**src/rtl/alu_exec.sv**
```systemverilog
// Execute-stage ALU: single-cycle ops with a registered result and flags, an
// iterative radix-2 shift-add multiplier that back-pressures upstream through
// ready_out, plus downstream stall holding and a synchronous pipeline flush.
module alu_exec #(
  parameter int DATA_W = 32,
  parameter int CNT_W  = 6
) (
  input  logic              clk,
  input  logic              reset_n,
  input  logic              valid_in,
  output logic              ready_out,
  input  logic [7:0]        aluop,
  input  logic [DATA_W-1:0] src_a,
  input  logic [DATA_W-1:0] src_b,
  input  logic [DATA_W-1:0] imm,
  input  logic [DATA_W-1:0] pc_in,
  input  logic              stall_in,
  input  logic              flush,
  output logic              valid_out,
  output logic [DATA_W-1:0] result,
  output logic              zero_out,
  output logic              branch_taken,
  output logic              align_err,
  output logic              illegal_op,
  output logic              busy
);

  // ALUOP_* codes as produced by the opcode-to-aluop decode
  localparam logic [7:0] ALUOP_ADD      = 8'h01;
  localparam logic [7:0] ALUOP_SUB      = 8'h02;
  localparam logic [7:0] ALUOP_LDB      = 8'h03;
  localparam logic [7:0] ALUOP_LDW      = 8'h04;
  localparam logic [7:0] ALUOP_STB      = 8'h05;
  localparam logic [7:0] ALUOP_STW      = 8'h06;
  localparam logic [7:0] ALUOP_MOV      = 8'h07;
  localparam logic [7:0] ALUOP_BEQ      = 8'h08;
  localparam logic [7:0] ALUOP_JUMP     = 8'h09;
  localparam logic [7:0] ALUOP_TLBWRITE = 8'h0A;
  localparam logic [7:0] ALUOP_IRET     = 8'h0B;
  localparam logic [7:0] ALUOP_MUL      = 8'h0C;

  localparam logic [CNT_W-1:0] LAST_ITER = CNT_W'(DATA_W - 1);

  typedef enum logic {IDLE, MUL_RUN} state_t;

  state_t              state_reg;
  logic [DATA_W-1:0]   mcand_reg;
  logic [DATA_W-1:0]   mplier_reg;
  logic [DATA_W-1:0]   acc_reg;
  logic [CNT_W-1:0]    cnt_reg;

  logic                accept;
  logic [DATA_W-1:0]   eff_addr;
  logic [DATA_W-1:0]   op_result;
  logic                op_taken;
  logic                op_align;
  logic                op_illegal;
  logic                op_is_mul;
  logic [DATA_W-1:0]   mul_sum;
  logic                mul_last;

  // Upstream may only hand over an op when idle and the output slot is free
  assign ready_out = (state_reg == IDLE) && !(valid_out && stall_in);
  assign accept    = valid_in && ready_out && !flush;
  assign busy      = (state_reg == MUL_RUN);

  // One multiplier iteration: conditional add of the shifted multiplicand
  assign mul_sum  = acc_reg + (mplier_reg[0] ? mcand_reg : '0);
  assign mul_last = (cnt_reg == LAST_ITER);

  // Single-cycle op decode and evaluation
  always_comb begin
    eff_addr   = src_a + src_b;
    op_result  = '0;
    op_taken   = 1'b0;
    op_align   = 1'b0;
    op_illegal = 1'b0;
    op_is_mul  = 1'b0;
    case (aluop)
      ALUOP_ADD:                  op_result = src_a + src_b;
      ALUOP_SUB:                  op_result = src_a - src_b;
      ALUOP_LDB, ALUOP_STB:       op_result = eff_addr;
      ALUOP_LDW, ALUOP_STW: begin
        op_result = eff_addr;
        op_align  = |eff_addr[1:0];
      end
      ALUOP_MOV:                  op_result = src_b;
      ALUOP_BEQ: begin
        op_result = pc_in + imm;
        op_taken  = (src_a == src_b);
      end
      ALUOP_JUMP: begin
        op_result = pc_in + imm;
        op_taken  = 1'b1;
      end
      ALUOP_TLBWRITE, ALUOP_IRET: op_result = src_a;
      ALUOP_MUL:                  op_is_mul = 1'b1;
      default:                    op_illegal = 1'b1;
    endcase
  end

  // Control FSM, multiplier datapath and output register
  always_ff @(posedge clk or negedge reset_n) begin
    if (!reset_n) begin
      state_reg    <= IDLE;
      mcand_reg    <= '0;
      mplier_reg   <= '0;
      acc_reg      <= '0;
      cnt_reg      <= '0;
      valid_out    <= 1'b0;
      result       <= '0;
      zero_out     <= 1'b0;
      branch_taken <= 1'b0;
      align_err    <= 1'b0;
      illegal_op   <= 1'b0;
    end else if (flush) begin
      // Flush beats both a new accept and a multiplier completion
      state_reg    <= IDLE;
      valid_out    <= 1'b0;
      zero_out     <= 1'b0;
      branch_taken <= 1'b0;
      align_err    <= 1'b0;
      illegal_op   <= 1'b0;
    end else begin
      case (state_reg)
        IDLE: begin
          if (accept) begin
            if (op_is_mul) begin
              state_reg  <= MUL_RUN;
              mcand_reg  <= src_a;
              mplier_reg <= src_b;
              acc_reg    <= '0;
              cnt_reg    <= '0;
              valid_out  <= 1'b0;
            end else begin
              valid_out    <= 1'b1;
              result       <= op_result;
              zero_out     <= (op_result == '0);
              branch_taken <= op_taken;
              align_err    <= op_align;
              illegal_op   <= op_illegal;
            end
          end else if (!stall_in) begin
            valid_out <= 1'b0;
          end
        end
        MUL_RUN: begin
          acc_reg    <= mul_sum;
          mcand_reg  <= mcand_reg << 1;
          mplier_reg <= mplier_reg >> 1;
          cnt_reg    <= cnt_reg + CNT_W'(1);
          if (mul_last) begin
            state_reg    <= IDLE;
            valid_out    <= 1'b1;
            result       <= mul_sum;
            zero_out     <= (mul_sum == '0);
            branch_taken <= 1'b0;
            align_err    <= 1'b0;
            illegal_op   <= 1'b0;
          end
        end
        default: state_reg <= IDLE;
      endcase
    end
  end

`ifndef SYNTHESIS
  // Report unknown aluop codes as they are accepted
  always @(posedge clk) begin
    if (reset_n && accept && op_illegal)
      $warning("alu_exec: unknown aluop 0x%02h", aluop);
  end
`endif

endmodule

```
**config.mk**
```make
export PLATFORM = asap7
export DESIGN_NAME = alu_exec
export DESIGN_NICKNAME = d
export VERILOG_FILES = /design/src/rtl/alu_exec.sv
export SDC_FILE = /design/constraint.sdc
export NUM_CORES = 1
export LEC_CHECK = 0
export BUFFER_PORTS_ARGS = -buffer_cell BUFx2_ASAP7_75t_R
export CAP_MARGIN = 20
export CORE_MARGIN = 2
export CORE_UTILIZATION = 55
export CORNER = TC
export DETAILED_ROUTE_END_ITERATION = 12
export GPL_TIMING_DRIVEN = 0
export PLACE_DENSITY = 0.82
export SLEW_MARGIN = 30
export SYNTH_ARGS = -nofsm -noshare
export SYNTH_HDL_FRONTEND = slang
export SYNTH_SLANG_ARGS = --single-unit
```
**constraint.sdc**
```tcl
# times in ps, capacitances in fF
create_clock -name clk -period 1800 [get_ports clk]
set_input_delay 270 -clock clk [delete_from_list [all_inputs] [get_ports clk]]
set_output_delay 270 -clock clk [all_outputs]
set_load 2 [all_outputs]
```
==> impl_metrics.yaml, run 1 <==
status:
  run_status: "complete, no violations"
placement:
  dpl.hpwl_mm: 6.53
  place_area_um2: 293
  gp_congestion: 0.672
  port_buffers: 151
routing:
  drt_iter0_markers: 629
  via_per_inst: 8.82
  wl_per_cell_um: 2.94
  wl_mm: 7.95
  ant_nets: 0
  drc: 0
  vias: 23800
  firstDrtPassIters: 4
synth:
  synth_cell_types: 45
  syn_area_per_cell_um2: 0.122
  async_flop_share_pct: 100
  ys_seq_area_share_pct: 19.7
  syn_area_um2: 270
  ys.warnings.count: 1
  ys_seq_elements: 140
  synthCells: 2213
  synthFlopType: "DFFASRHQNx1"
pwr:
  switching_power_uw: 192
  p_clk_share_pct: 24.7
  power_frac_comb_pct: 54.4
  p_seq_share_pct: 20.9
  p_sw_share_pct: 40.2
  p_leak_uw: 0.244
  power_uw: 478
  p_int_uw: 285
  ir_worst_vdd_mv: 1.03
  power.density_mw_per_mm2: 1590
die:
  die_x_um: 26.2
  fp.dieArea_um2: 684
  rows: 81
  fp.dieH_um: 26.2
  ios: 180
  coreArea_um2: 483
  start_util_pct: 55.9
finish:
  fin_util_pct: 62.0
  final_common_cell: "BUFx2"
  drive_gt1_share_pct: 45.1
  num_antenna_cells: 0
  design_area_um2: 300
  synthToLayoutAreaGrowth_pct: 11.0
  nNetsFinal: 2668
  mostFrequentLayoutCells: "BUFx2 (290), AND2x2 (196), AO21x1 (192), INVx1 (173)"
sta:
  layout_min_cycle_time_ps: 786
  tns_ps: 0
  slew_violations: 0
  hold_viol_final: 0
  fmax_ghz: 1.27
  worst_pin_slew_ps: 141
  rsz0062_at_grt: "false"
  finalCritPeriodShare_pct: 43.6
  finalSetupViolations: 0
  worst_slew_margin_rel_pct: 55.9
  skew_ps: 12.0
flow_run:
  cap_viol_max_count: 0
clock_tree:
  clk_latency_ps: 86
  post_cts_resized: 0
  cts_tree: "done"
  cts_buffer_depth: 2
  cts.sinks: 140
  root_buffer: "BUFx8"
  cts-htree-levels: 4
  postCtsSetupRepairBufs: 0
  cts_buffers: 17
  path_clk_slew_ps: 13
  holdBufCountCts: 0
grt:
  grt_pass1_vias: 20900
  grt_overflow: 0
  grt_pass1_wl_mm: 11.6
  track_usage_pct: 13.5
  grt_max_degree: 54
setup_path:
  crit_fanout: 10
  cp.required_ps: 1860
  worstSetupPathType: "flip-flop to flip-flop"
  cp.arrival_ps: 845
  cp-start-kind: "flip-flop"
  cp-end-kind: "flip-flop"
hold_path:
  min_path_type: "flip-flop to flip-flop"
==> routing by layer <==
layer / up-vias / wire length [µm] / track usage (%)
M4: 290 / 1260 / 4.74
M7: - / 20 / 0.313
M5: 16 / 362 / 4.03
M6: 8 / 11 / 0.347
M2: 12800 / 2340 / 28.0
M3: 2297 / 3950 / 28.6
M1: 8388 / - / -
==> power groups by stage <==
stage / Clock [µW] / Sequential [µW] / Combinational (µW)
3_5_place_dp: 0 / 101 / 255
3_3_place_gp: 0 / 101 / 251
6_report: 118 / 99.6 / 260
2_1_floorplan: 0 / 99.5 / 215
4_1_cts: 118 / 99.5 / 256
5_1_grt: 121 / 100 / 268
==> per-stage QoR <==
stage | hold slack [ps] | instances | setup WS [ps]
after global placement | 56.0 | 2665 | 1024
final | 55.5 | 2699 | 1014
after CTS | 56.1 | 2699 | 1031
after floorplan | 54.7 | 2352 | 1065
after global routing | 57.0 | 2699 | 1011
after detailed placement | 56.4 | 2667 | 1022
==> worst max-delay path, cell delays in order (launching register included) <==
cell	delay, ps
DFFASRHQNx1	72
BUFx6f	32
BUFx2	38
BUFx2	46
BUFx2	48
BUFx2	49
OR2x2	35
FAx1	29
INVx1	27
OR4x1	42
OA21x2	21
AO32x1	41
AO211x2	40
AND3x1	31
OR4x1	48
AOI211x1	18
AND5x1	45
AND5x1	44
AO32x1	26
AO21x2	18
==> kinds of logic after synthesis <==
group / Yosys count / synth area share (%)
AO/OA/AOI/OAI: 697 / 30.6
XOR/XNOR: 210 / 12.5
adder cells (fa/ha/maj): 100 / 4.94
buffers and inverters: 326 / 7.19
flip-flops: 140 / 19.7
other: 1 / 0.0162
AND/OR/NAND/NOR: 739 / 25.1
==> area by class of cell <==
cell class | instances | area, µm²
Fill cell | 2446 | 183
Timing Repair Buffer | 153 | 12.0
Sequential cell | 140 | 53.1
Inverter | 173 | 7.57
Clock buffer | 21 | 5.83
Buffer | 153 | 11.8
Tap cell | 162 | 4.72
Clock inverter | 11 | 1.05
Tie cell | 140 | 6.12
Multi-Input combinational cell | 1746 | 197
==> cell usage after synthesis, types with 83 or more instances <==
| cell type | number | area share, % |
|---|---|---|
| AND2x2 | 196 | 6.4 |
| AO21x1 | 192 | 6.2 |
| INVx1 | 173 | 2.8 |
| DFFASRHQNx1 | 140 | 20 |
| BUFx2 | 138 | 3.7 |
| AOI21x1 | 120 | 5.2 |
| XNOR2x2 | 117 | 6.9 |
| OA211x2 | 108 | 4.7 |
| OR2x2 | 100 | 3.2 |
| MAJx2 | 97 | 4.7 |
| XOR2x2 | 90 | 5.3 |
| AND3x1 | 89 | 2.9 |
| NAND2x1 | 83 | 2.7 |
==> path summary, 6_finish.rpt <==
check	from	cells after the start	slack [ps]	endpoint
min in group asynchronous	reset_n	1	184	align_err
max in group asynchronous	reset_n	3	1461	result[25]
max	mplier_reg[0]	19	1014	zero_out
max reg2reg	mplier_reg[0]	19	1014	zero_out
min reg2reg	mplier_reg[24]	1	56	mplier_reg[24]
min	mplier_reg[24]	1	56	mplier_reg[24]
Power figures use the tool's default switching activity.
==> run 2, diff against run 1 <==
ABC_AREA = 1   (was default)
clock period = 757 ps   (was 1800 ps; I/O delays follow)
==> impl_metrics.yaml, run 2 <==
die:
  fp.dieArea_um2: 745
  start_util_pct: 56.0
  rows: 85
  die_x_um: 27.3
  coreArea_um2: 533
  ios: 180
  fp.dieH_um: 27.3
status:
  run_status: "complete, no violations"
clock_tree:
  postCtsSetupRepairBufs: 0
  post_cts_resized: 0
  cts_buffer_depth: 2
  path_clk_slew_ps: 13
  root_buffer: "BUFx8"
  cts_tree: "done"
  cts_buffers: 17
  clk_latency_ps: 85
  cts.sinks: 140
  cts-htree-levels: 4
  holdBufCountCts: 0
setup_path:
  r2r_slack_ps: 212
  cp-end-kind: "flip-flop"
  cp.required_ps: 818
  cpPeakStageDelay_ps: 67
  crit_chain: "BUFx12f > BUFx12f > BUFx12f > NOR3x1 > INVx1 > FAx1 > NAND3x1 > OAI21x1 > AOI21x1 > OAI21x1 > AOI21x1 > OAI21x1 > XNOR2x2 > NOR2x1 > NAND2x1 > NOR2x1 > NAND3x1 > NOR2x1 > OAI21x1 > NAND2x2"
  r2r-start: "mplier_reg[0]"
  worstSetupPathType: "flip-flop to flip-flop"
  cp.arrival_ps: 606
  crit_end: "zero_out"
  crit_fanout: 10
  reg2regPathDepth: 20
  slowest_stage: "DFFASRHQNx1"
  worstReg2RegEnd: "zero_out"
  cp-start-kind: "flip-flop"
  crit_top_cell: "OAI21x1"
  crit_path_start: "mplier_reg[0]"
sta:
  slew_violations: 0
  tns_ps: 0
  worst_slew_margin_rel_pct: 53.7
  finalCritPeriodShare_pct: 71.9
  hold_viol_final: 0
  skew_ps: 12.9
  holdWs_ps: 26.9
  rsz0062_at_grt: "false"
  worst_pin_slew_ps: 148
  finalSetupViolations: 0
  fmax_ghz: 1.84
  layout_min_cycle_time_ps: 545
finish:
  final_common_cell: "NOR2x1"
  ff_latch_area_um2: 53.1
  nNetsFinal: 3147
  synthToLayoutAreaGrowth_pct: 9.67
  mostFrequentLayoutCells: "NOR2x1 (427), INVx1 (360), NAND2x1 (335), OAI21x1 (268), AOI21x1 (246)"
  num_antenna_cells: 0
  multi_input_area_um2: 219
  drive_gt1_share_pct: 22.5
  nFillCells: 2749
synth:
  yosysMostFrequentCell: "NOR2x1"
  yosysTopAreaCell: "DFFASRHQNx1"
  synth.top_cell.area_share_pct: 17.8
  synthAdderAreaFrac_pct: 0.732
  ys.warnings.count: 1
  synthFlopType: "DFFASRHQNx1"
  ys_seq_area_share_pct: 17.8
  synth_area_leaders: "DFFASRHQNx1 (18%), NOR2x1 (13%), OAI21x1 (10%)"
  synthCells: 2708
  synth_comb_area_leader: "simple AND/OR/NAND/NOR gates"
  syn_area_um2: 299
  async_flop_share_pct: 100
  synth_compound_area_share_pct: 32.4
  ys_seq_elements: 140
  syn_area_per_cell_um2: 0.110
  synth_xor_xnor_area_share_pct: 7.80
  ys_top_cells_by_count: "NOR2x1 (427), INVx1 (360), NAND2x1 (335)"
  synthSimpleGateAreaFrac_pct: 32.4
  synth_cell_types: 43
flow_run:
  cap_viol_max_count: 0
routing:
  drc: 0
  wl_per_cell_um: 2.67
  vias: 25300
  wl_mm: 8.50
  ant_nets: 0
  via_per_inst: 7.94
  firstDrtPassIters: 6
  drt_iter0_markers: 443
pwr:
  power.density_mw_per_mm2: 3150
  power_frac_comb_pct: 49.8
  ir_worst_vdd_mv: 2.37
  p_leak_uw: 0.249
  switching_power_uw: 455
  p_seq_share_pct: 22.6
  p_clk_share_pct: 27.6
  p_int_uw: 578
  p_sw_share_pct: 44.0
grt:
  grt_pass1_wl_mm: 12.6
  grt_overflow: 0
  grt_max_degree: 62
  grt_pass1_vias: 22800
  track_usage_pct: 13.5
placement:
  dpl.hpwl_mm: 7.34
  port_buffers: 135
  gp_congestion: 0.677
hold_path:
  min_path_type: "primary input to async pin"
==> run 2: per-layer routing <==
metal	global-route usage, %	wire length [µm]
M2	29.3	2580
M7	0	11
M3	28.6	4190
M6	0	4
M4	3.07	1250
M5	4.57	468
==> run 2: critical path: cells and delay by family, from the launching register on <==
| family | cells | cell delay [ps] |
|---|---|---|
| compound gates | 6 | 135 |
| xor+xnor | 1 | 45 |
| fa+ha+maj | 1 | 43 |
| buf+inv | 4 | 96 |
| flops | 1 | 67 |
| simple gates | 8 | 121 |
==> run 2: how the worst min path moves through the flow <==
stage                     startpoint  slack [ps]  cells after the start    endpoint
final                        reset_n          27                      1  cnt_reg[2]
after global routing         reset_n          27                      1  cnt_reg[2]
after CTS                    reset_n          27                      1  cnt_reg[2]
after detailed placement   result[1]          57                      1   result[1]
after global placement     result[1]          57                      1   result[1]
after floorplan           result[10]          55                      1  result[10]
==> run 2: final cells by class <==
class	count	area share, %
buffer	112	3.05
tie	140	1.87
clock buffer	21	1.84
multi-input combinational	2081	66.8
timing repair buffer	137	3.29
clock inverter	11	0.312
inverter	374	5.07
tap	170	1.51
sequential	140	16.2
==> run 2: through the flow <==
stage                     total power [µW]  utilization (%)  setup WS [ps]  cells  area (µm²)
after floorplan                        657                -            282   2847         305
after global placement                 735             60.0            197   3152         320
after detailed placement               743             60.1            195   3154         320
after CTS                             1030             61.5            222   3186         328
after global routing                  1060             61.5            205   3186         328
final                                 1030             61.5            212   3186         328
==> run 2: cells by family (layout without fill, tap and decap cells) <==
group / after synthesis / after routing
xor+xnor: 145 / 145
simple gates: 1043 / 1043
buf+inv: 486 / 655
fa+ha+maj: 15 / 15
flops: 140 / 140
other cells: 1 / 140
compound gates: 878 / 878
==> run 2: power by group through the flow <==
stage                     Combinational (µW)  Sequential, µW  Clock, µW
final                                    514             234        285
after global routing                     533             235        291
after CTS                                509             233        284
after detailed placement                 507             236          0
after global placement                   499             236          0
after floorplan                          425             232          0
==> run 3, diff against run 2 <==
clock period = 530 ps   (was 757 ps; I/O delays follow)
==> impl_metrics.yaml, run 3 (synthesis results as in run 2) <==
setup_path:
  cp.required_ps: 591
  cp_num_buf_inv: 5
  crit_chain: "BUFx12 > BUFx3 > BUFx12f > NOR2x1 > INVx1 > FAx1 > NAND3x1 > OAI21x1 > AOI21x1 > OAI21x1 > AOI21x1 > BUFx3 > XNOR2x2 > AND3x1 > NAND2x1 > NOR2x1 > NAND2x1 > NOR2x1 > OAI21x1 > NAND2x2"
  slowest_stage: "DFFASRHQNx1"
  crit_family: "simple AND/OR/NAND/NOR gates"
  r2r-start: "mplier_reg[0]"
  worstReg2RegEnd: "zero_out"
  reg2regPathDepth: 20
  crit_fanout: 10
  cp.arrival_ps: 586
  worstSetupPathType: "flip-flop to flip-flop"
  r2r_slack_ps: 5
  cp-start-kind: "flip-flop"
  cpPeakStageDelay_ps: 60
  cp-end-kind: "flip-flop"
clock_tree:
  cts_buffer_depth: 2
  path_clk_slew_ps: 13
  cts.sinks: 140
  clk_latency_ps: 85
  cts_tree: "done"
  cts-htree-levels: 4
  root_buffer: "BUFx8"
  cts_buffers: 17
routing:
  ant_nets: 0
  wl_mm: 8.53
  via_per_inst: 7.95
  drt_iter0_markers: 474
  wl_per_cell_um: 2.67
  firstDrtPassIters: 5
  drc: 0
  vias: 25400
pwr:
  power.density_mw_per_mm2: 4510
  ir_worst_vdd_mv: 3.38
  p_leak_uw: 0.251
die:
  fp.dieH_um: 27.3
  coreArea_um2: 533
  fp.dieArea_um2: 745
  ios: 180
  die_x_um: 27.3
  rows: 85
  start_util_pct: 56.0
hold_path:
  min_path_type: "primary input to async pin"
grt:
  grt_overflow: 0
  grt_max_degree: 62
  track_usage_pct: 13.5
  grt_pass1_wl_mm: 12.6
  grt_pass1_vias: 22900
sta:
  layout_min_cycle_time_ps: 525
  holdWs_ps: 9.63
  finalCritPeriodShare_pct: 99.1
  worst_pin_slew_ps: 143
  finalSetupViolations: 0
  hold_viol_final: 0
  timing.final.ws_setup_ps: 5.00
  tns_ps: 0
  fmax_ghz: 1.90
  worst_slew_margin_rel_pct: 55.2
  skew_ps: 13.0
  slew_violations: 0
placement:
  place_area_um2: 320
  pre_cts_ws_ps: -2.13
  port_buffers: 135
  dpl.hpwl_mm: 7.34
  gp_congestion: 0.677
finish:
  final_common_cell: "NOR2x1"
  fin_util_pct: 61.7
  nNetsFinal: 3159
  design_area_um2: 329
  drive_gt1_share_pct: 23.0
  synthToLayoutAreaGrowth_pct: 10.0
  nFillCells: 2733
  mostFrequentLayoutCells: "NOR2x1 (427), INVx1 (359), NAND2x1 (335), OAI21x1 (268), AOI21x1 (246)"
  num_antenna_cells: 0
status:
  run_status: "complete, no violations"
flow_run:
  cap_viol_max_count: 0
run 3: changes by cell type in the layout (fill, tap and decap cells not counted), sizes merged:
cell,previous run,this run
BUF,270,282
run 3: metrics by stage:
stage / instances / power [µW]
floorplan: 2847 / 938
global placement: 3152 / 1050
global route: 3198 / 1520
finish: 3198 / 1480
detailed placement: 3154 / 1060
CTS: 3188 / 1470
run 3: routing by layer:
layer | up-vias | wire length [µm] | part of all wire, % | GRT usage [%]
M1 | 9220 | - | - | -
M2 | 13700 | 2570 | 30 | 29.3
M3 | 2170 | 4210 | 49 | 28.6
M4 | 304 | 1270 | 15 | 3.06
M5 | 12 | 480 | 5.6 | 4.57
M6 | 6 | 4 | 0.047 | 0
M7 | - | 4 | 0.047 | 0
run 3: worst max path at each step:
stage                   from  endpoint  cells past startpoint
2_1_floorplan  mplier_reg[0]  zero_out                     20
3_3_place_gp   mplier_reg[0]  zero_out                     19
3_5_place_dp   mplier_reg[0]  zero_out                     20
4_1_cts        mplier_reg[0]  zero_out                     20
5_1_grt        mplier_reg[0]  zero_out                     20
6_report       mplier_reg[0]  zero_out                     20
run 3: what timing repair did:
action                                 in CTS  in global routing
hold buffers                                1                  0
pin swaps                                   1                 12
setup endpoints to repair                   1                  1
setup buffers                               1                 11
endpoints found under the hold margin       8                  0
resized for setup                           0                  4
run 3: report_power, final:
group / internal (µW) / total, µW / switching [µW]
clock: 250 / 407 / 157
combinational: 287 / 739 / 452
sequential: 292 / 334 / 42.6
run 3: cell type report:
class | instances | area [µm²] | area share (%)
clock inverters | 11 | 1.02 | 0.311
inverters | 374 | 16.6 | 5.06
plain buffers | 111 | 9.71 | 2.95
flip-flops and latches | 140 | 53.1 | 16.1
clock buffers | 21 | 6.04 | 1.84
repair buffers | 150 | 11.9 | 3.62
multi-input cells | 2081 | 219 | 66.7
tie cells | 140 | 6.12 | 1.86
well taps | 170 | 4.96 | 1.51
run 3: worst register-to-register path, stage delays in order, from the launching register on:
cell and delay [ps]:
DFFASRHQNx1 60, BUFx12 32, BUFx3 23, BUFx12f 21, NOR2x1 19, INVx1 17
FAx1 37, NAND3x1 18, OAI21x1 21, AOI21x1 23, OAI21x1 24, AOI21x1 24
BUFx3 26, XNOR2x2 35, AND3x1 29, NAND2x1 13, NOR2x1 15, NAND2x1 11
NOR2x1 16, OAI21x1 21, NAND2x2 20
